==> src/rtl/nco_pkg.sv <==
// Shared constants for the quadrature NCO: default widths, quadrant encoding,
// full-scale helper and phase-dither LFSR definition.
package nco_pkg;

    localparam int DEFAULT_PHASE_W = 32;
    localparam int DEFAULT_LUT_AW  = 6;
    localparam int DEFAULT_OUT_W   = 8;

    // Quadrant = top two phase bits; bit 0 mirrors the table, bit 1 negates it.
    localparam logic [1:0] QUAD_0 = 2'd0;
    localparam logic [1:0] QUAD_1 = 2'd1;
    localparam logic [1:0] QUAD_2 = 2'd2;
    localparam logic [1:0] QUAD_3 = 2'd3;
    localparam int QUAD_MIRROR_BIT = 0;
    localparam int QUAD_NEGATE_BIT = 1;

    // x^16 + x^14 + x^13 + x^11 + 1, Fibonacci form shifting left.
    localparam logic [15:0] LFSR_SEED = 16'hACE1;
    localparam logic [15:0] LFSR_TAPS = 16'hB400;

    function automatic int full_scale(input int out_w);
        return (1 << (out_w - 1)) - 1;
    endfunction

endpackage

==> src/rtl/nco_quarter_lut.sv <==
// Quarter-wave sine ROM with registered read. Holds 2^LUT_AW + 1 entries so the
// mirrored index 2^LUT_AW lands directly on full scale.
module nco_quarter_lut
    import nco_pkg::*;
#(
    parameter int LUT_AW = DEFAULT_LUT_AW,
    parameter int OUT_W  = DEFAULT_OUT_W
) (
    input  logic              clk,
    input  logic              reset,
    input  logic [LUT_AW:0]   addr,
    output logic [OUT_W-1:0]  data
);

    localparam int  DEPTH   = (1 << LUT_AW) + 1;
    localparam real HALF_PI = 1.5707963267948966;

    function automatic int lut_entry(input int i);
        real angle;
        angle = HALF_PI * real'(i) / real'(1 << LUT_AW);
        return $rtoi(real'(full_scale(OUT_W)) * $sin(angle) + 0.5);
    endfunction

    logic [OUT_W-1:0] rom_mem [DEPTH];

    genvar gi;
    for (gi = 0; gi < DEPTH; gi++) begin : g_rom
        localparam int ENTRY = lut_entry(gi);
        assign rom_mem[gi] = OUT_W'(ENTRY);
    end

    always_ff @(posedge clk) begin
        if (reset) begin
            data <= '0;
        end else begin
            data <= rom_mem[addr];
        end
    end

endmodule

==> src/rtl/nco_quad_pipe.sv <==
// Pipelined quadrature NCO: phase accumulator -> offset -> quarter-wave fold/LUT -> sign.
// Optional build macro NCO_PHASE_DITHER_EN adds LFSR dither below the LUT index.
module nco_quad_pipe
    import nco_pkg::*;
#(
    parameter int PHASE_W = DEFAULT_PHASE_W,
    parameter int LUT_AW  = DEFAULT_LUT_AW,
    parameter int OUT_W   = DEFAULT_OUT_W
) (
    input  logic               clk,
    input  logic               reset,
    input  logic               enable,
    input  logic [PHASE_W-1:0] ctrl_in,
    input  logic               ctrl_load,
    input  logic [PHASE_W-1:0] phase_offset,
    input  logic               phase_sync,
    output logic [PHASE_W-1:0] phase,
    output logic [OUT_W-1:0]   sin_out,
    output logic [OUT_W-1:0]   cos_out,
    output logic               out_valid
);

    localparam int FRAC_W = PHASE_W - LUT_AW - 2;
    localparam logic [PHASE_W-1:0] QUARTER  = PHASE_W'(1) << (PHASE_W - 2);
    localparam logic [LUT_AW:0]    LUT_SPAN = {1'b1, {LUT_AW{1'b0}}};

    logic [PHASE_W-1:0] phase_reg;
    logic [PHASE_W-1:0] ctrl_active_reg;
    logic [PHASE_W-1:0] p_eff_next;
    logic [PHASE_W-1:0] eff_reg [2];   // [0] sine phase, [1] cosine phase
    logic               v1_reg;
    logic               v2_reg;
    logic [LUT_AW:0]    lut_addr [2];
    logic [OUT_W-1:0]   lut_data [2];
    logic [OUT_W-1:0]   out_next [2];
    logic               unused_frac;

    assign phase       = phase_reg;
    assign unused_frac = ^{eff_reg[0], eff_reg[1]};

    always_ff @(posedge clk) begin
        if (reset) begin
            phase_reg       <= '0;
            ctrl_active_reg <= '0;
        end else begin
            if (phase_sync) begin
                phase_reg <= '0;
            end else if (enable) begin
                phase_reg <= phase_reg + ctrl_active_reg;
            end
            if (ctrl_load) begin
                ctrl_active_reg <= ctrl_in;
            end
        end
    end

`ifdef NCO_PHASE_DITHER_EN
    logic [15:0]        lfsr_reg;
    logic [PHASE_W-1:0] dither;

    always_ff @(posedge clk) begin
        if (reset) begin
            lfsr_reg <= LFSR_SEED;
        end else if (enable) begin
            lfsr_reg <= {lfsr_reg[14:0], ^(lfsr_reg & LFSR_TAPS)};
        end
    end

    // Dither occupies only the truncated bits, so at most one index step of carry.
    if (FRAC_W >= 16) begin : g_dither_wide
        assign dither = PHASE_W'(lfsr_reg) << (FRAC_W - 16);
    end else if (FRAC_W > 0) begin : g_dither_narrow
        assign dither = PHASE_W'(lfsr_reg >> (16 - FRAC_W));
    end else begin : g_dither_none
        assign dither = '0;
    end

    assign p_eff_next = phase_reg + phase_offset + dither;
`else
    assign p_eff_next = phase_reg + phase_offset;
`endif

    // Stage 1: the pre-update phase is sampled, even alongside phase_sync.
    always_ff @(posedge clk) begin
        if (reset) begin
            eff_reg[0] <= '0;
            eff_reg[1] <= '0;
            v1_reg     <= 1'b0;
            v2_reg     <= 1'b0;
        end else begin
            v1_reg <= enable;
            v2_reg <= v1_reg;
            if (enable) begin
                eff_reg[0] <= p_eff_next;
                eff_reg[1] <= p_eff_next + QUARTER;
            end
        end
    end

    // Stage 2: quadrant fold and ROM read; sign travels alongside the ROM latency.
    genvar gi;
    for (gi = 0; gi < 2; gi++) begin : g_path
        logic [1:0]        quad;
        logic [LUT_AW-1:0] k;
        logic              neg_reg;

        assign quad = eff_reg[gi][PHASE_W-1 -: 2];
        assign k    = eff_reg[gi][PHASE_W-3 -: LUT_AW];
        assign lut_addr[gi] = quad[QUAD_MIRROR_BIT] ? (LUT_SPAN - {1'b0, k}) : {1'b0, k};

        nco_quarter_lut #(
            .LUT_AW (LUT_AW),
            .OUT_W  (OUT_W)
        ) u_lut (
            .clk    (clk),
            .reset  (reset),
            .addr   (lut_addr[gi]),
            .data   (lut_data[gi])
        );

        always_ff @(posedge clk) begin
            if (reset) begin
                neg_reg <= 1'b0;
            end else begin
                neg_reg <= quad[QUAD_NEGATE_BIT];
            end
        end

        assign out_next[gi] = neg_reg ? -lut_data[gi] : lut_data[gi];
    end

    // Stage 3: outputs only move when a sample exits, otherwise they hold.
    always_ff @(posedge clk) begin
        if (reset) begin
            sin_out   <= '0;
            cos_out   <= '0;
            out_valid <= 1'b0;
        end else begin
            out_valid <= v2_reg;
            if (v2_reg) begin
                sin_out <= out_next[0];
                cos_out <= out_next[1];
            end
        end
    end

endmodule

==> config.mk <==
export PLATFORM = ihp-sg13g2
export DESIGN_NAME = nco_quad_pipe
export DESIGN_NICKNAME = d
export VERILOG_FILES = /design/src/rtl/nco_pkg.sv /design/src/rtl/nco_quarter_lut.sv /design/src/rtl/nco_quad_pipe.sv
export SDC_FILE = /design/constraint.sdc
export NUM_CORES = 1
export LEC_CHECK = 0
export BUFFER_PORTS_ARGS = -buffer_cell sg13g2_buf_1
export CORE_ASPECT_RATIO = 1.75
export CORE_MARGIN = 20
export CORE_UTILIZATION = 60
export DETAILED_ROUTE_END_ITERATION = 16
export GPL_ROUTABILITY_DRIVEN = 1
export GPL_TIMING_DRIVEN = 0
export PLACE_DENSITY = 0.82
export SYNTH_ARGS = -nofsm -noshare
export SYNTH_HDL_FRONTEND = slang
export SYNTH_SLANG_ARGS = --single-unit
==> constraint.sdc <==
create_clock -name clk -period 5.39 [get_ports clk]
set_input_delay 1.078 -clock clk [delete_from_list [all_inputs] [get_ports clk]]
set_output_delay 1.078 -clock clk [all_outputs]
set_load 0.02 [all_outputs]
==> ihp-sg13g2_excerpts/config.mk <==
# Some lines of ihp-sg13g2/config.mk
# The design's config.mk overrides what is set with ?=.
export DONT_USE_CELLS += \
sg13g2_lgcp_1 \
sg13g2_sighold \
sg13g2_slgcp_1 \
sg13g2_dfrbp_2
export IO_PLACER_V ?= Metal2
export IO_PLACER_H ?= Metal3
export MIN_ROUTING_LAYER    ?= Metal2
export MAX_ROUTING_LAYER    ?= Metal5
==> ihp-sg13g2_excerpts/tech.lef <==
# Some lines of ihp-sg13g2/lef/sg13g2_tech.lef
LAYER Metal2
  TYPE ROUTING ;
  DIRECTION VERTICAL ;
  PITCH 0.48 ;
  WIDTH 0.20 ;
END Metal2
LAYER Metal3
  TYPE ROUTING ;
  DIRECTION HORIZONTAL ;
  PITCH 0.42 ;
  WIDTH 0.20 ;
END Metal3
LAYER Metal4
  TYPE ROUTING ;
  DIRECTION VERTICAL ;
  PITCH 0.48 ;
  WIDTH 0.20 ;
END Metal4
LAYER Metal5
  TYPE ROUTING ;
  DIRECTION HORIZONTAL ;
  PITCH 0.42 ;
  WIDTH 0.20 ;
END Metal5
# Some lines of ihp-sg13g2/lef/sg13g2_stdcell.lef
SITE CoreSite
  CLASS CORE ;
  SIZE 0.48 BY 3.78 ;
END CoreSite
==> ihp-sg13g2_excerpts/setRC.tcl <==
# Some lines of ihp-sg13g2/setRC.tcl
# Resistance in kohm and capacitance in pF, per um of wire. Final timing uses extracted values instead.
set_layer_rc -layer Metal2 -resistance 2.53519E-03 -capacitance 1.69121E-04
set_layer_rc -layer Metal3 -resistance 1.54329E-03 -capacitance 1.82832E-04
set_layer_rc -layer Metal4 -resistance 6.31424E-04 -capacitance 1.66454E-04
set_layer_rc -layer Metal5 -resistance 6.84051E-04 -capacitance 8.57431E-05
set_wire_rc -signal -resistance 2.07259E-03 -capacitance 1.73072E-04
set_wire_rc -clock -resistance 2.48603E-03 -capacitance 1.44812E-04
==> ihp-sg13g2_excerpts/cells.lib <==
/* Parts of the Liberty data used for synthesis and timing (excerpt, values as in the source).
   Cells: for some kinds of gate, the type with the most instances after synthesis (run 1). It also
   covers part of the worst setup path after synthesis (run 1). Delay tables are given for some arcs
   of that path, cut to the rows and columns near its slews and loads. Other cells, attributes and
   tables are omitted. */
/* ihp-sg13g2/lib/sg13g2_stdcell_typ_1p20V_25C.lib */
library (sg13g2_stdcell_typ_1p20V_25C) {
  delay_model : table_lookup;
  capacitive_load_unit (1,pf);
  leakage_power_unit : "1pW";
  time_unit : "1ns";
  voltage_unit : "1V";
  nom_temperature : 25;
  nom_voltage : 1.2;
  operating_conditions (sg13g2_stdcell_typ_1p20V_25C) {
    process : 1;
    temperature : 25;
    voltage : 1.2;
  }
  lu_table_template (TIMING_DELAY_7x7ds1) {
    variable_1 : input_net_transition;
    variable_2 : total_output_net_capacitance;
  }
  cell (sg13g2_a21oi_1) {
    area : 9.072;
    cell_leakage_power : 114.477;
    pin (Y) {
      direction : "output";
      function : "!((A1*A2)+B1)";
    }
    pin (A1) {
      direction : "input";
      capacitance : 0.00301392;
    }
    pin (A2) {
      direction : "input";
      capacitance : 0.00304949;
    }
    pin (B1) {
      direction : "input";
      capacitance : 0.00287829;
    }
  }
  cell (sg13g2_and4_1) {
    area : 14.5152;
    pin (X) {
      direction : "output";
      function : "(A*B*C*D)";
      timing () {
        related_pin : "C";
        timing_sense : positive_unate;
        timing_type : combinational;
        cell_fall (TIMING_DELAY_7x7ds1) {
          index_1 ("0.0186, 0.0966, 0.174");
          index_2 ("0.001, 0.0234, 0.039");
          values ( \
            "0.072987, 0.131599, 0.166804", \
            "0.111721, 0.171103, 0.206437", \
            "0.138432, 0.19938, 0.234746" \
          );
        }
      }
    }
    pin (A) {
      direction : "input";
      capacitance : 0.00236977;
    }
    pin (B) {
      direction : "input";
      capacitance : 0.00249579;
    }
    pin (C) {
      direction : "input";
      capacitance : 0.00249119;
    }
    pin (D) {
      direction : "input";
      capacitance : 0.00249915;
    }
  }
  cell (sg13g2_buf_1) {
    area : 7.2576;
    cell_leakage_power : 110.317;
    pin (X) {
      direction : "output";
      function : "A";
    }
    pin (A) {
      direction : "input";
      capacitance : 0.00226339;
    }
  }
  cell (sg13g2_buf_2) {
    area : 9.072;
    pin (X) {
      direction : "output";
      function : "A";
      timing () {
        related_pin : "A";
        timing_sense : positive_unate;
        timing_type : combinational;
        cell_rise (TIMING_DELAY_7x7ds1) {
          index_1 ("0.0186, 0.0966, 0.174");
          index_2 ("0.001, 0.0468");
          values ( \
            "0.0560683, 0.126202", \
            "0.0935084, 0.164723", \
            "0.117733, 0.190429" \
          );
        }
      }
    }
    pin (A) {
      direction : "input";
      capacitance : 0.00261926;
    }
  }
  cell (sg13g2_nand2_1) {
    area : 7.2576;
    cell_leakage_power : 81.2456;
    pin (Y) {
      direction : "output";
      function : "!(A*B)";
    }
    pin (A) {
      direction : "input";
      capacitance : 0.00288593;
    }
    pin (B) {
      direction : "input";
      capacitance : 0.00297812;
    }
  }
  cell (sg13g2_nand3_1) {
    area : 9.072;
    pin (Y) {
      direction : "output";
      function : "!(A*B*C)";
      timing () {
        related_pin : "A";
        timing_sense : negative_unate;
        timing_type : combinational;
        cell_fall (TIMING_DELAY_7x7ds1) {
          index_1 ("0.0186, 0.0966");
          index_2 ("0.001, 0.0234");
          values ( \
            "0.0439296, 0.180243", \
            "0.0694206, 0.217081" \
          );
        }
      }
    }
    pin (A) {
      direction : "input";
      capacitance : 0.00287977;
    }
    pin (B) {
      direction : "input";
      capacitance : 0.00300949;
    }
    pin (C) {
      direction : "input";
      capacitance : 0.00297917;
    }
  }
  cell (sg13g2_nor2_1) {
    area : 7.2576;
    cell_leakage_power : 82.9235;
    pin (Y) {
      direction : "output";
      function : "!(A+B)";
    }
    pin (A) {
      direction : "input";
      capacitance : 0.00304068;
    }
    pin (B) {
      direction : "input";
      capacitance : 0.00291906;
    }
  }
  cell (sg13g2_o21ai_1) {
    area : 9.072;
    cell_leakage_power : 126.64;
    pin (Y) {
      direction : "output";
      function : "!((A1+A2)*B1)";
      timing () {
        related_pin : "A1";
        timing_sense : negative_unate;
        timing_type : combinational;
        cell_rise (TIMING_DELAY_7x7ds1) {
          index_1 ("0.0966, 0.174");
          index_2 ("0.001, 0.0234");
          values ( \
            "0.0953483, 0.256032", \
            "0.113884, 0.283765" \
          );
        }
      }
    }
    pin (A1) {
      direction : "input";
      capacitance : 0.00337155;
    }
    pin (A2) {
      direction : "input";
      capacitance : 0.0033406;
    }
    pin (B1) {
      direction : "input";
      capacitance : 0.00320963;
    }
  }
  cell (sg13g2_or2_2) {
    area : 10.8864;
    pin (X) {
      direction : "output";
      function : "(A+B)";
      timing () {
        related_pin : "B";
        timing_sense : positive_unate;
        timing_type : combinational;
        cell_rise (TIMING_DELAY_7x7ds1) {
          index_1 ("0.0186, 0.0966");
          index_2 ("0.001, 0.0468");
          values ( \
            "0.0626715, 0.1338", \
            "0.102294, 0.174421" \
          );
        }
      }
    }
    pin (A) {
      direction : "input";
      capacitance : 0.00245609;
    }
    pin (B) {
      direction : "input";
      capacitance : 0.00228363;
    }
  }
}
# After elaboration in Yosys (flattened, before gate mapping)
# Memories as Yosys holds them, arrays and structs flattened. A register that Yosys moved wholly into a read port is not among the register bits.
# Index checks and enable logic that the tools add are counted.
[word_totals]
reg_bits = 85
ramBits = 64
mem_bits_ro = 2048
output_inout_bits = 49
memories = 3
[classes]
add_sub_neg = 7
muxes = 11
bitwise_logic = 4
reduce_logical = 1
[memory_table]
columns = ["name", "depth", "word_bits", "rd", "rd_clocked_by_memory_dff", "wr", "line", "rtl"]
rows = [
  ["(no name shown)", 128, 8, 1, 1, 0, "nco_quarter_lut.sv:36", "data <= rom_mem[addr];"],
  ["(no name shown)", 128, 8, 1, 1, 0, "nco_quarter_lut.sv:36", ""],
  ["eff_reg", 2, 32, 2, 0, 2, "nco_quad_pipe.sv:30", "logic [PHASE_W-1:0] eff_reg [2];"],
]
[op_table]
columns = ["cell", "n"]
rows = [
  ["$add A32 B32 Y32", 2],
  ["$mux W32", 2],
  ["$add A32 B31 Y32 const B", 1],
  ["$mux W8", 2],
  ["$neg A8 Y8", 2],
  ["$not A7 Y8", 2],
  ["$mux W7", 2],
  ["$sub A7 B6 Y7 const A", 2],
  ["$mux W1", 5],
  ["$or A1 B1 Y1", 2],
  ["$reduce_or A2 Y1", 1],
]

# Depth between registers and ports, before layout
# Gate-level depths: netlist (run 1).
[logic_depth]
word_depth = 4
mapped_depth = 15
mapped_depth_nobuf = 11

# By module
# From an unflattened synthesis (run 1), not the netlist that was laid out.
[hier_totals]
hier_cells = 1124
hier_area_um2 = 15432.8
[by_module_without_submodules]
columns = ["mod", "n_inst", "cells_each", "area_each_um2"]
rows = [
  ["nco_quad_pipe", 1, 879, 12306.7],
  ["nco_quarter_lut at g_path[0].u_lut", 1, 123, 1578.5],
  ["nco_quarter_lut at g_path[1].u_lut", 1, 122, 1547.6],
]

# Worst setup path after synthesis (run 1)
# OpenSTA, ideal clock, no wires.
[synth_path]
path_type = "input to register"
startpoint = "in phase_offset[13]"
endpoint = "mem eff_reg[0][31] (netlist bit)"
setup_ns = 0.135
t_arrival_ns = 2.543
slack_ns = 2.711
stages = 14
path_cell_list = "or2_2 -> buf_8 -> and4_1 -> buf_2 -> nand3_1 -> o21ai_1 -> nand4_1 -> o21ai_1 -> nand4_1 -> nand4_1 -> nand3b_1 -> buf_4 -> and4_1 -> nor4_2"
[synth_lines]
columns = ["element", "line", "rtl"]
rows = [
  ["start: declaration", "nco_quad_pipe.sv:15", "input logic [PHASE_W-1:0] phase_offset,"],
  ["end: declaration", "nco_quad_pipe.sv:30", ""],
]

# Cells and area after synthesis (run 1), for the excerpt's cell types
[synth_cells_by_type]
columns = ["cell", "n", "area_um2"]
rows = [
  ["nor2_1", 189, 1371.7],
  ["nand2_1", 170, 1233.8],
  ["a21oi_1", 154, 1397.1],
  ["o21ai_1", 135, 1224.7],
  ["buf_1", 116, 841.9],
  ["nand3_1", 36, 326.6],
  ["buf_2", 13, 117.9],
  ["and4_1", 8, 116.1],
  ["or2_2", 1, 10.9],
  ["other types (27)", 557, 10522.3],
  ["all cells", 1379, 17163.0],
]

# Cell delays on the worst setup path before layout (run 1)
# OpenSTA, ideal clock, no wires.
[synth_launch]
path_type = "input to register"
port_arrival_ns = 1.0780
[synth_arcs]
columns = ["cell", "arc", "edge_in_out", "in_slew_ns", "load_pF", "cell_delay_ns"]
rows = [
  ["or2_2", "B->X", "rise->rise", 0.0000, 0.0087, 0.0652],
  ["buf_8", "A->X", "rise->rise", 0.0324, 0.0115, 0.0667],
  ["and4_1", "B->X", "rise->rise", 0.0201, 0.0027, 0.1343],
  ["buf_2", "A->X", "rise->rise", 0.0378, 0.0122, 0.0824],
  ["nand3_1", "A->Y", "rise->fall", 0.0374, 0.0093, 0.1018],
  ["o21ai_1", "A1->Y", "fall->rise", 0.1022, 0.0031, 0.1120],
  ["nand4_1", "D->Y", "rise->fall", 0.0741, 0.0032, 0.1187],
  ["o21ai_1", "A2->Y", "fall->rise", 0.0808, 0.0093, 0.1425],
  ["nand4_1", "B->Y", "rise->fall", 0.1332, 0.0087, 0.1713],
  ["nand4_1", "B->Y", "fall->rise", 0.1412, 0.0031, 0.0775],
  ["nand3b_1", "C->Y", "rise->fall", 0.0558, 0.0036, 0.0879],
  ["buf_4", "A->X", "fall->fall", 0.0605, 0.0186, 0.0949],
  ["and4_1", "C->X", "fall->fall", 0.0306, 0.0058, 0.0916],
  ["nor4_2", "A->Y", "fall->rise", 0.0341, 0.0014, 0.1187],
]
[synth_path_end]
t_arrival_ns = 2.5434
required_ns = 5.2549
slack_ns = 2.7114

==> impl_results.md, run 1 <==
- Synth Instances: 1379
- Top-area cell type share of the netlist area: 31.1%
- # IOs: 118
- Post-CTS Resized: 0
- CTS tree: done
- Share of cells above drive strength 1: 2.64%
- Metal4 wire length: 9.31 mm
- DR vias/cell: 6.66
- Net Sw Frac: 23.7%
- Total power divided by cell area: 113 nW/um^2
- Element type at the critical path start: primary input
- Slew @ Worst Pin: 0.451 ns
- Die area: 44300 um^2
- DR WL/cell: 28.7 um
- Worst Hold Class: reg2reg
- Gr ovfl total: 0
- Synth Flop Type: dfrbpq_1
- Failing checks: max-fanout violations
- Place WS: 2.26 ns
- Combinational share of power: 17.9%
- Max VDD drop: 4.01 mV
- DR pass1 iterations: 6
- Lkg Pwr: 0.578 uW
- Worst skew pair latency: 0.30 ns
- CP max FO: 4
- Rows: 58
- Clock Power Share: 30.8%
- Sequential Area: 5340 um^2
- Initial Util: 61.3%
- PortBufs: 114
- Nets@finish: 1771
- WP data required: 5.54 ns
- Setup crit end: eff_reg[0][62]
- Max cap viols: 0
- Final min period: 2.94 ns
- Tap Cells: 0
- Post-synthesis register bit count: 109
- P_sw: 537 uW
- Detailed Route WL: 48.9 mm
- DRC Markers: 0
- Final worst-path cycle share: 54.6%
- Register area share after synthesis: 31.1%
- Count of hold buffers inserted by post-cts repair: 0
- Ranking of synthesized cells by area: dfrbpq_1, a21oi_1, nor2_1, nand2_1, o21ai_1
- Setup slack after layout: 2.45 ns
- Syn Area/Cell: 12.4 um^2
- Finished Cell Area: 20100 um^2
- Synth-to-layout area growth: 17.3%
- WL Metal2: 22.8 mm
- Yosys cell types: 36
- Antenna viol nets, final: 0
- Number of global-route vias before repair: 10200
- Via Count: 11300
- Status: finished, violations left
- H-tree lvl count: 4
- RSZ-0062 raised after global routing: false
- Sequential Power Share: 51.3%
- DP Wirelength: 40.1 mm
- FF-to-FF path depth: 12
- Fmax: 340 MHz
- Initial antenna violation count: 0
- Crit end category: register
- Clock sink count: 109
- Slew margin rel.: 82.0%
- Setup violators final: 0
- Most frequent cells in the layout: buf_1, nor2_1, nand2_1
- TNS Setup: 0 ns
- Post-CTS Setup Inserts: 0
- Max-fanout violation count: 1
- Yosys Warn Count: 1
- Largest net degree at the start of global routing: 17
- Crit Reg-Reg Startpoint: eff_reg[0][59]
- Core area: 28000 um^2
- Clock root buffer: buf_8
- Die height: 264 um
- PnR Total Power: 2270 uW
- Routability cong.: 0.661
- Clock Skew: 0.0104 ns
- Initial DRC Count: 1384
- Clock slew at reported path FFs: 0.03 ns
- Routed length on Metal3: 16.3 mm
- Worst r2r dst: g_path[1].u_lut.data[1]
- Area post-placement: 19400 um^2
- Int Pwr: 1730 uW
- Final hold vios: 0
- Area of the multi-input gates: 10500 um^2
- WP data arrival: 3.09 ns
- Commonest non-fill, non-tap cell in the layout: buf_1
- Die W: 168 um
- Slew Viols, Final: 0
- Largest area contributor in the netlist: dfrbpq_1
- All-layer global routing usage: 14.8%
- Fill count: 1455
- Critical path type: in2reg
- First-pass GRT wire length: 72.7 mm
- FF-to-FF setup slack: 2.73 ns
- Min-delay src: v1_reg
- Layout Utilization: 71.9%
- CTS buffer count: 17
- CTS Buffer Depth: 2
- CP Launch Point: phase_offset[12]
- Antenna fix cells: 0
- Mapped Area: 17200 um^2
## power by group through the flow
stage | combinational, uW | sequential [uW] | clock, uW
6_report | 406 | 1160 | 699
5_1_grt | 435 | 1160 | 735
3_3_place_gp | 358 | 1170 | 0
3_5_place_dp | 386 | 1170 | 0
4_1_cts | 389 | 1160 | 706
2_1_floorplan | 249 | 1170 | 0
## cell usage after synthesis, types with 23 or more instances
cell type / count
nor2_1: 189
nand2_1: 170
a21oi_1: 154
o21ai_1: 135
buf_1: 116
dfrbpq_1: 109
xnor2_1: 60
nand2b_1: 49
nor3_1: 39
inv_1: 38
xor2_1: 38
nand3_1: 36
a221oi_1: 33
a22oi_1: 33
or2_1: 24
and2_1: 23
## per-stage QoR
step,cells,hold slack [ns]
finish,1703,0.253
global route,1703,0.269
floorplan,1487,0.246
global placement,1601,0.248
CTS,1703,0.249
detailed placement,1683,0.248
## worst min path at each step
stage                     cells after the start     end
after detailed placement                      1  v2_reg
after global placement                        1  v2_reg
after global routing                          1  v2_reg
final                                         1  v2_reg
after CTS                                     1  v2_reg
after floorplan                               1  v2_reg
## per-layer routing
| layer | vias to the layer above | global-route usage (%) | share of wire [%] |
|---|---|---|---|
| Metal1 | 5335 | - | - |
| Metal2 | 4954 | 39.3 | 47 |
| Metal3 | 958 | 17.0 | 33 |
| Metal4 | 98 | 6.45 | 19 |
| Metal5 | - | 0 | 0.95 |
## kinds of logic (layout without fill, tap and decap cells)
kind of cell / Yosys count / in the layout / share of synthesized area, %
buf+inv: 175 / 391 / 7.81
flops: 109 / 109 / 31.1
compound gates: 369 / 369 / 21.2
xor+xnor: 98 / 98 / 8.29
other cells: 1 / 109 / 0.0423
simple gates: 618 / 618 / 30.4
mux: 9 / 9 / 1.18
## worst max-delay path, stage by stage
cell      delay, ns
buf_1          0.09
xor2_1         0.13
and4_1         0.15
buf_2          0.09
nand3_1        0.12
o21ai_1        0.20
nand4_1        0.18
o21ai_1        0.23
nand4_1        0.24
nand4_1        0.09
nand3b_1       0.11
buf_4          0.11
xnor2_1        0.11
a21oi_1        0.15
## layout make-up
cell class,instances,share of cell area (%)
Multi-Input combinational cell,1094,52.0
Tie cell,109,3.93
Clock inverter,3,0.0811
Sequential cell,109,26.5
Timing Repair Buffer,196,7.06
Clock buffer,17,3.72
Inverter,38,1.03
Buffer,137,5.63
Note: power is estimated with default switching activity, not from simulation.
==> run 2: changes to the inputs <==
--- a/config.mk
+++ b/config.mk
@@ -5,14 +5,15 @@
 export SDC_FILE = /design/constraint.sdc
 export NUM_CORES = 1
 export LEC_CHECK = 0
+export ABC_AREA = 1
 export BUFFER_PORTS_ARGS = -buffer_cell sg13g2_buf_1
 export CORE_ASPECT_RATIO = 1.75
 export CORE_MARGIN = 20
-export CORE_UTILIZATION = 60
+export CORE_UTILIZATION = 59
 export DETAILED_ROUTE_END_ITERATION = 16
 export GPL_ROUTABILITY_DRIVEN = 1
 export GPL_TIMING_DRIVEN = 0
-export PLACE_DENSITY = 0.82
+export PLACE_DENSITY = 0.83
 export SYNTH_ARGS = -nofsm -noshare
 export SYNTH_HDL_FRONTEND = slang
 export SYNTH_SLANG_ARGS = --single-unit
==> constraint.sdc (replaced) <==
create_clock -name clk -period 3 [get_ports clk]
set_input_delay 0.6 -clock clk [delete_from_list [all_inputs] [get_ports clk]]
set_output_delay 0.6 -clock clk [all_outputs]
set_load 0.02 [all_outputs]
==> run 2 against run 1 <==
Effect of this change:
- the run still ends with max-fanout violations unresolved
- clock skew fell by 0.0043 ns
- cell count is 16% lower
- non-clock buffer count down 128
- via count shrank 28%
- sequential share of layout area grew 5.4 points
- register-to-register slack worse by 2.5 ns
- critical path depth rose by 16
- largest power group unchanged
==> impl_results.md, run 2 <==
- Status: finished, violations left (unchanged)
- Failing checks: max-fanout violations (unchanged)
- Min-delay src: ctrl_active_reg[27] (was v1_reg)
- P_sw: 927 uW (was 537 uW)
- All-layer global routing usage: 11.5% (was 14.8%)
- FF-to-FF setup slack: 0.27 ns (was 2.73 ns)
- First-pass GRT wire length: 49.6 mm (was 72.7 mm)
- DR pass1 iterations: 5 (was 6)
- Slew margin rel.: 87.4% (was 82.0%)
- Metal4 wire length: 2.52 mm (was 9.31 mm)
- Setup slack after layout: 0.272 ns (was 2.45 ns)
- Initial Util: 60.3% (was 61.3%)
- Share of cells above drive strength 1: 3.79% (was 2.64%)
- FF-to-FF path depth: 30 (was 12)
- DR vias/cell: 5.75 (was 6.66)
- Worst Hold Class: reg2reg (unchanged)
- Ranking of synthesized cells by area: dfrbpq_1, a21oi_1, nand2_1, o21ai_1, nor2_1 (was dfrbpq_1, a21oi_1, nor2_1, nand2_1, o21ai_1)
- Commonest cells in the netlist: nand2_1, inv_1, a21oi_1, o21ai_1, nor2_1 (was nor2_1, nand2_1, a21oi_1, o21ai_1, buf_1)
- Worst Hold Endpoint: ctrl_active_reg[27] (was v2_reg)
- Place WS: 0.303 ns (was 2.26 ns)
- Synth-to-layout area growth: 18.8% (was 17.3%)
- Hold depth: 2 (was 1)
- Element type at the critical path start: register (was primary input)
- Fmax: 367 MHz
- Rows: 53 (was 58)
- TNS Setup: 0 ns (unchanged)
- Syn Area/Cell: 12.3 um^2 (was 12.4 um^2)
- Crit end category: register (unchanged)
- CP max FO: 5 (was 4)
- Gr ovfl total: 0 (unchanged)
- Initial antenna violation count: 0 (unchanged)
- Final min period: 2.73 ns
- DP Wirelength: 26.7 mm (was 40.1 mm)
- Synth Flop Type: dfrbpq_1 (unchanged)
- Sequential Area: 5340 um^2 (unchanged)
- Register area share after synthesis: 37.9% (was 31.1%)
- Final hold vios: 0 (unchanged)
- Max-fanout violation count: 1 (unchanged)
- Area of the multi-input gates: 7460 um^2 (was 10500 um^2)
- Worst skew pair latency: 0.30 ns (about the same)
- Post-synthesis register bit count: 109 (unchanged)
- RSZ-0062 raised after global routing: false (unchanged)
- Clock root buffer: buf_8 (unchanged)
- Net Sw Frac: 22.8% (was 23.7%)
- Clock slew at reported path FFs: 0.03 ns (about the same)
- Max cap viols: 0 (unchanged)
- Synth Instances: 1144 (was 1379)
- WP data arrival: 2.90 ns (was 3.09 ns)
- Antenna viol nets, final: 0 (unchanged)
- Slew Viols, Final: 0 (unchanged)
- Yosys Warn Count: 1 (unchanged)
- Nets@finish: 1491 (was 1771)
- Int Pwr: 3140 uW (was 1730 uW)
- Antenna fix cells: 0 (unchanged)
- Combinational share of power: 16.7% (was 17.9%)
- Detailed Route WL: 32.4 mm (was 48.9 mm)
- Setup violators final: 0 (unchanged)
- Yosys cell types: 29 (was 36)
- Die W: 157 um (was 168 um)
- Core area: 23400 um^2 (was 28000 um^2)
- Clock Power Share: 30.4% (was 30.8%)
- Max VDD drop: 11.2 mV (was 4.01 mV)
- Via Count: 8180 (was 11300)
- Clock Skew: 0.00618 ns (was 0.0104 ns)
- Top-area cell type share of the netlist area: 37.9% (was 31.1%)
- Die height: 244 um (was 264 um)
- CTS buffer count: 17 (unchanged)
- Sequential Power Share: 52.9% (was 51.3%)
- Count of hold buffers inserted by post-cts repair: 0 (unchanged)
- Number of global-route vias before repair: 7477 (was 10200)
- Crit Reg-Reg Startpoint: phase[0] (was eff_reg[0][59])
- DR WL/cell: 22.8 um (was 28.7 um)
- WL Metal2: 17.9 mm (was 22.8 mm)
- Largest area contributor in the netlist: dfrbpq_1 (unchanged)
- CTS Buffer Depth: 2 (unchanged)
- Die area: 38300 um^2 (was 44300 um^2)
- Fill count: 1240 (was 1455)
- WP data required: 3.17 ns (was 5.54 ns)
- Mapped Area: 14100 um^2 (was 17200 um^2)
- Slew @ Worst Pin: 0.315 ns (was 0.451 ns)
- CTS tree: done (unchanged)
- H-tree lvl count: 4 (unchanged)
- Lkg Pwr: 0.484 uW (was 0.578 uW)
- Total power divided by cell area: 243 nW/um^2 (was 113 nW/um^2)
- Most frequent cells in the layout: buf_1, nand2_1, inv_1 (was buf_1, nor2_1, nand2_1)
- PortBufs: 114 (unchanged)
- # IOs: 118 (unchanged)
- Worst r2r dst: phase[30] (was g_path[1].u_lut.data[1])
- Final worst-path cycle share: 90.9%
- Routability cong.: 0.526 (was 0.661)
- CP max-delay cell: dfrbpq_1 (was nand4_1)
- Clock sink count: 109 (unchanged)
- Routed length on Metal3: 12.0 mm (was 16.3 mm)
- DRC Markers: 0 (unchanged)
- Largest net degree at the start of global routing: 17 (unchanged)
- Commonest non-fill, non-tap cell in the layout: buf_1 (unchanged)
- Most common cell in the netlist: nand2_1 (was nor2_1)
- Cell mode on critical path: nand2_2 (was nand4_1)
- Critical path type: reg2reg (was in2reg)
- Tap Cells: 0 (unchanged)
- Slowest stage delay, CP: 0.25 ns (was 0.24 ns)
- Initial DRC Count: 608 (was 1384)
[run 2: changes by cell type after synthesis, sizes merged, moves of 18 or more]
cell	change
a221oi	-19
a22oi	-31
and2	-18
buf	-85
inv	+118
nand2	+31
nand2b	-18
nor2	-60
nor3	-21
or2	-25
xnor2	-26
xor2	-22
[run 2: area by class of cell]
cell class	instances	area share, %
buffer	54	2.62
clock buffer	17	4.48
clock inverter	3	0.0975
inverter	156	5.07
multi-input combinational	824	44.6
sequential	109	31.9
tie	109	4.73
timing repair buffer	151	6.55
[run 2: worst max-delay path: cells and delay by family, from the launching register on]
kind,cells,cell delay (ns)
AO/OA/AOI/OAI,3,0.41
flip-flops,1,0.25
AND/OR/NAND/NOR,27,1.92
[run 2: logic make-up (layout without fill, tap and decap cells)]
family	after synthesis	in the layout	share of synthesized area (%)
flops	109	109	37.9
simple gates	460	460	26.5
xor+xnor	50	50	5.15
buf+inv	210	381	9.14
other cells	1	109	0.0515
compound gates	314	314	21.3
[run 2: per-stage QoR]
stage               instance area, um^2  cells  hold slack (ns)  power [uW]  utilization [%]
floorplan                         14900   1252            0.246        2630                -
global placement                  15700   1366            0.296        2790             67.2
detailed placement                16000   1402            0.304        2830             68.3
CTS                               16700   1422            0.303        4070             71.6
global route                      16700   1423            0.299        4220             71.6
finish                            16700   1423            0.311        4060             71.6
[run 2: what timing repair did]
action,in CTS,in global routing
endpoints found under the setup margin,0,1
setup buffers,0,1
endpoints found under the hold margin,0,0
resized for setup,0,0
[run 2: worst max-delay path by stage]
stage                                end  cells past startpoint            start  slack (ns)
after floorplan                phase[30]                     30         phase[0]        0.66
after global placement    eff_reg[0][63]                     23  phase_offset[1]        0.33
after detailed placement       phase[30]                     30         phase[0]        0.30
after CTS                      phase[30]                     31         phase[0]        0.26
after global routing           phase[30]                     30         phase[0]        0.01
final                          phase[30]                     30         phase[0]        0.27
[run 2: per-layer routing]
metal,track usage (%),vias to the layer above,share of wire [%]
Metal2,32.5,3608,55
Metal4,1.01,0,7.8
Metal5,0,-,0
Metal3,14.5,332,37
Metal1,-,4240,-
[run 2: power groups by stage]
stage          logic, uW  clock network, uW  registers [uW]
6_report             680               1230            2150
5_1_grt              757               1300            2160
4_1_cts              669               1250            2150
3_3_place_gp         631                  0            2160
3_5_place_dp         663                  0            2170
2_1_floorplan        462                  0            2170
==> run 3: changes to the inputs <==
--- a/config.mk
+++ b/config.mk
@@ -13,6 +13,7 @@
 export DETAILED_ROUTE_END_ITERATION = 16
 export GPL_ROUTABILITY_DRIVEN = 1
 export GPL_TIMING_DRIVEN = 0
+export MAX_ROUTING_LAYER = Metal4
 export PLACE_DENSITY = 0.83
 export SYNTH_ARGS = -nofsm -noshare
 export SYNTH_HDL_FRONTEND = slang
==> run 3 against run 2 <==
Effect of this change:
- the flow still finishes with violations (max-fanout violations)
- core utilization unchanged
- first-iteration DRC count increased by 5.1%
- clock skew about the same
==> impl_results.md, run 3 (synthesis gave the netlist of run 2 again) <==
- Die area: 38300 um^2 (unchanged)
- Total placed cells including tap cells: 1402 (unchanged)
- Tap Cells: 0 (unchanged)
- Core area: 23400 um^2 (unchanged)
- All-layer global routing usage: 15.9% (was 11.5%)
- Layout Utilization: 71.6% (unchanged)
- Max-fanout violation count: 1 (unchanged)
- CTS tree: done (unchanged)
- Die W: 157 um (unchanged)
- Slowest stage delay, CP: 0.24 ns (was 0.25 ns)
- WP buf/inv: 0 (unchanged)
- First-pass GRT wire length: 49.7 mm (was 49.6 mm)
- Initial DRC Count: 639 (was 608)
- Slew margin rel.: 87.2% (was 87.4%)
- Clock slew at reported path FFs: 0.03 ns (about the same)
- Die height: 244 um (unchanged)
- Number of global-route vias before repair: 7525 (was 7477)
- Cell mode on critical path: nand2_2 (unchanged)
- TNS Setup: 0 ns (unchanged)
- Slew Viols, Final: 0 (unchanged)
- Int Pwr: 3140 uW (about the same)
- Worst Hold Class: reg2reg (unchanged)
- WP data required: 3.17 ns (about the same)
- Status: finished, violations left (unchanged)
- Combinational share of power: 16.8% (was 16.7%)
- Net Sw Frac: 22.8% (about the same)
- Critical path type: reg2reg (unchanged)
- Setup violators final: 0 (unchanged)
- Lkg Pwr: 0.484 uW (unchanged)
- Clock Skew: 0.00628 ns (was 0.00618 ns)
- Antenna viol nets, final: 0 (unchanged)
- Share of cells above drive strength 1: 3.79% (unchanged)
- DR pass1 iterations: 5 (unchanged)
- Clock sink count: 109 (unchanged)
- Clock Power Share: 30.3% (was 30.4%)
- Synth-to-layout area growth: 18.8% (unchanged)
- Worst skew pair latency: 0.30 ns (about the same)
- Most frequent cells in the layout: buf_1, nand2_1, inv_1 (unchanged)
- Initial antenna violation count: 0 (unchanged)
- Total power divided by cell area: 243 nW/um^2 (about the same)
- Post-CTS Resized: 0 (unchanged)
- Clock root buffer: buf_8 (unchanged)
- Largest net degree at the start of global routing: 17 (unchanged)
- PortBufs: 114 (unchanged)
- Initial Util: 60.3% (unchanged)
- Antenna fix cells: 0 (unchanged)
- CTS Buffer Depth: 2 (unchanged)
- # IOs: 118 (unchanged)
- Commonest non-fill, non-tap cell in the layout: buf_1 (unchanged)
- DP Wirelength: 26.7 mm (unchanged)
- CP max-delay cell: dfrbpq_1 (unchanged)
- DR WL/cell: 22.8 um (about the same)
- Max VDD drop: 11.2 mV (about the same)
- Gr ovfl total: 0 (unchanged)
- Fill count: 1240 (unchanged)
- Sequential Power Share: 52.9% (about the same)
- Crit end category: register (unchanged)
- Element type at the critical path start: register (unchanged)
- DRC Markers: 0 (unchanged)
- Nets@finish: 1491 (unchanged)
- H-tree lvl count: 4 (unchanged)
- CP top delay family: simple AND/OR/NAND/NOR gates (unchanged)
- Final worst-path cycle share: 91.9% (was 90.9%)
- Final hold vios: 0 (unchanged)
- Max cap viols: 0 (unchanged)
- Via Count: 8178 (was 8180)
- P_sw: 925 uW (was 927 uW)
- Final Non-Filler Cells: 1423 (unchanged)
- Routability cong.: 0.661 (was 0.526)
- Fmax: 363 MHz (was 367 MHz)
- WP data arrival: 2.93 ns (was 2.90 ns)
- Slew @ Worst Pin: 0.321 ns (was 0.315 ns)
- CTS buffer count: 17 (unchanged)
- Detailed Route WL: 32.5 mm (was 32.4 mm)
- Rows: 53 (unchanged)
- Final min period: 2.76 ns (was 2.73 ns)
- CP max FO: 5 (unchanged)
- RSZ-0062 raised after global routing: false (unchanged)
- DR vias/cell: 5.75 (about the same)
- Failing checks: max-fanout violations (unchanged)
run 3: cell counts in the layout (fill, tap and decap cells not counted):
Identical to the previous run, type by type.
run 3: cell type report:
type	instances	area, um^2	share of cell area (%)
repair buffers	151	1100	6.55
clock buffers	17	749	4.48
tie cells	109	791	4.73
multi-input cells	824	7460	44.6
flip-flops and latches	109	5340	31.9
plain buffers	54	439	2.62
clock inverters	3	16.3	0.0975
inverters	156	849	5.07
run 3: path summary, 6_finish.rpt:
check / start / to / slack (ns) / depth (start not counted)
setup reg to reg: phase[0] / phase[30] / 0.24 / 30
setup / recovery: phase[0] / phase[30] / 0.24 / 30
hold reg to reg: v1_reg / v2_reg / 0.30 / 1
hold / removal: v1_reg / v2_reg / 0.30 / 1
run 3: layer usage:
metal   global-route usage [%]  wire (um)  vias up
Metal1                       -          -     4234
Metal2                    32.4      17900     3599
Metal3                    14.5      12000      345
Metal4                    1.22       2520        0
Metal5                       -          0        -
run 3: power groups by stage:
| stage | combinational, uW | sequential [uW] | clock (uW) |
|---|---|---|---|
| after floorplan | 462 | 2170 | 0 |
| after global placement | 631 | 2160 | 0 |
| after detailed placement | 663 | 2170 | 0 |
| after CTS | 669 | 2150 | 1250 |
| after global routing | 757 | 2160 | 1300 |
| final | 681 | 2150 | 1230 |
run 3: timing repair:
action | CTS | global route
endpoints found under the setup margin | 0 | 1
setup buffers | 0 | 1
hold buffers | 0 | 0
run 3: per-stage QoR:
stage	setup slack, ns	total power, uW	cell area (um^2)	hold slack, ns
after global placement	0.334	2790	15700	0.296
after global routing	0.0143	4220	16700	0.299
after CTS	0.261	4070	16700	0.303
after detailed placement	0.303	2830	16000	0.304
final	0.242	4060	16700	0.304
after floorplan	0.660	2630	14900	0.246
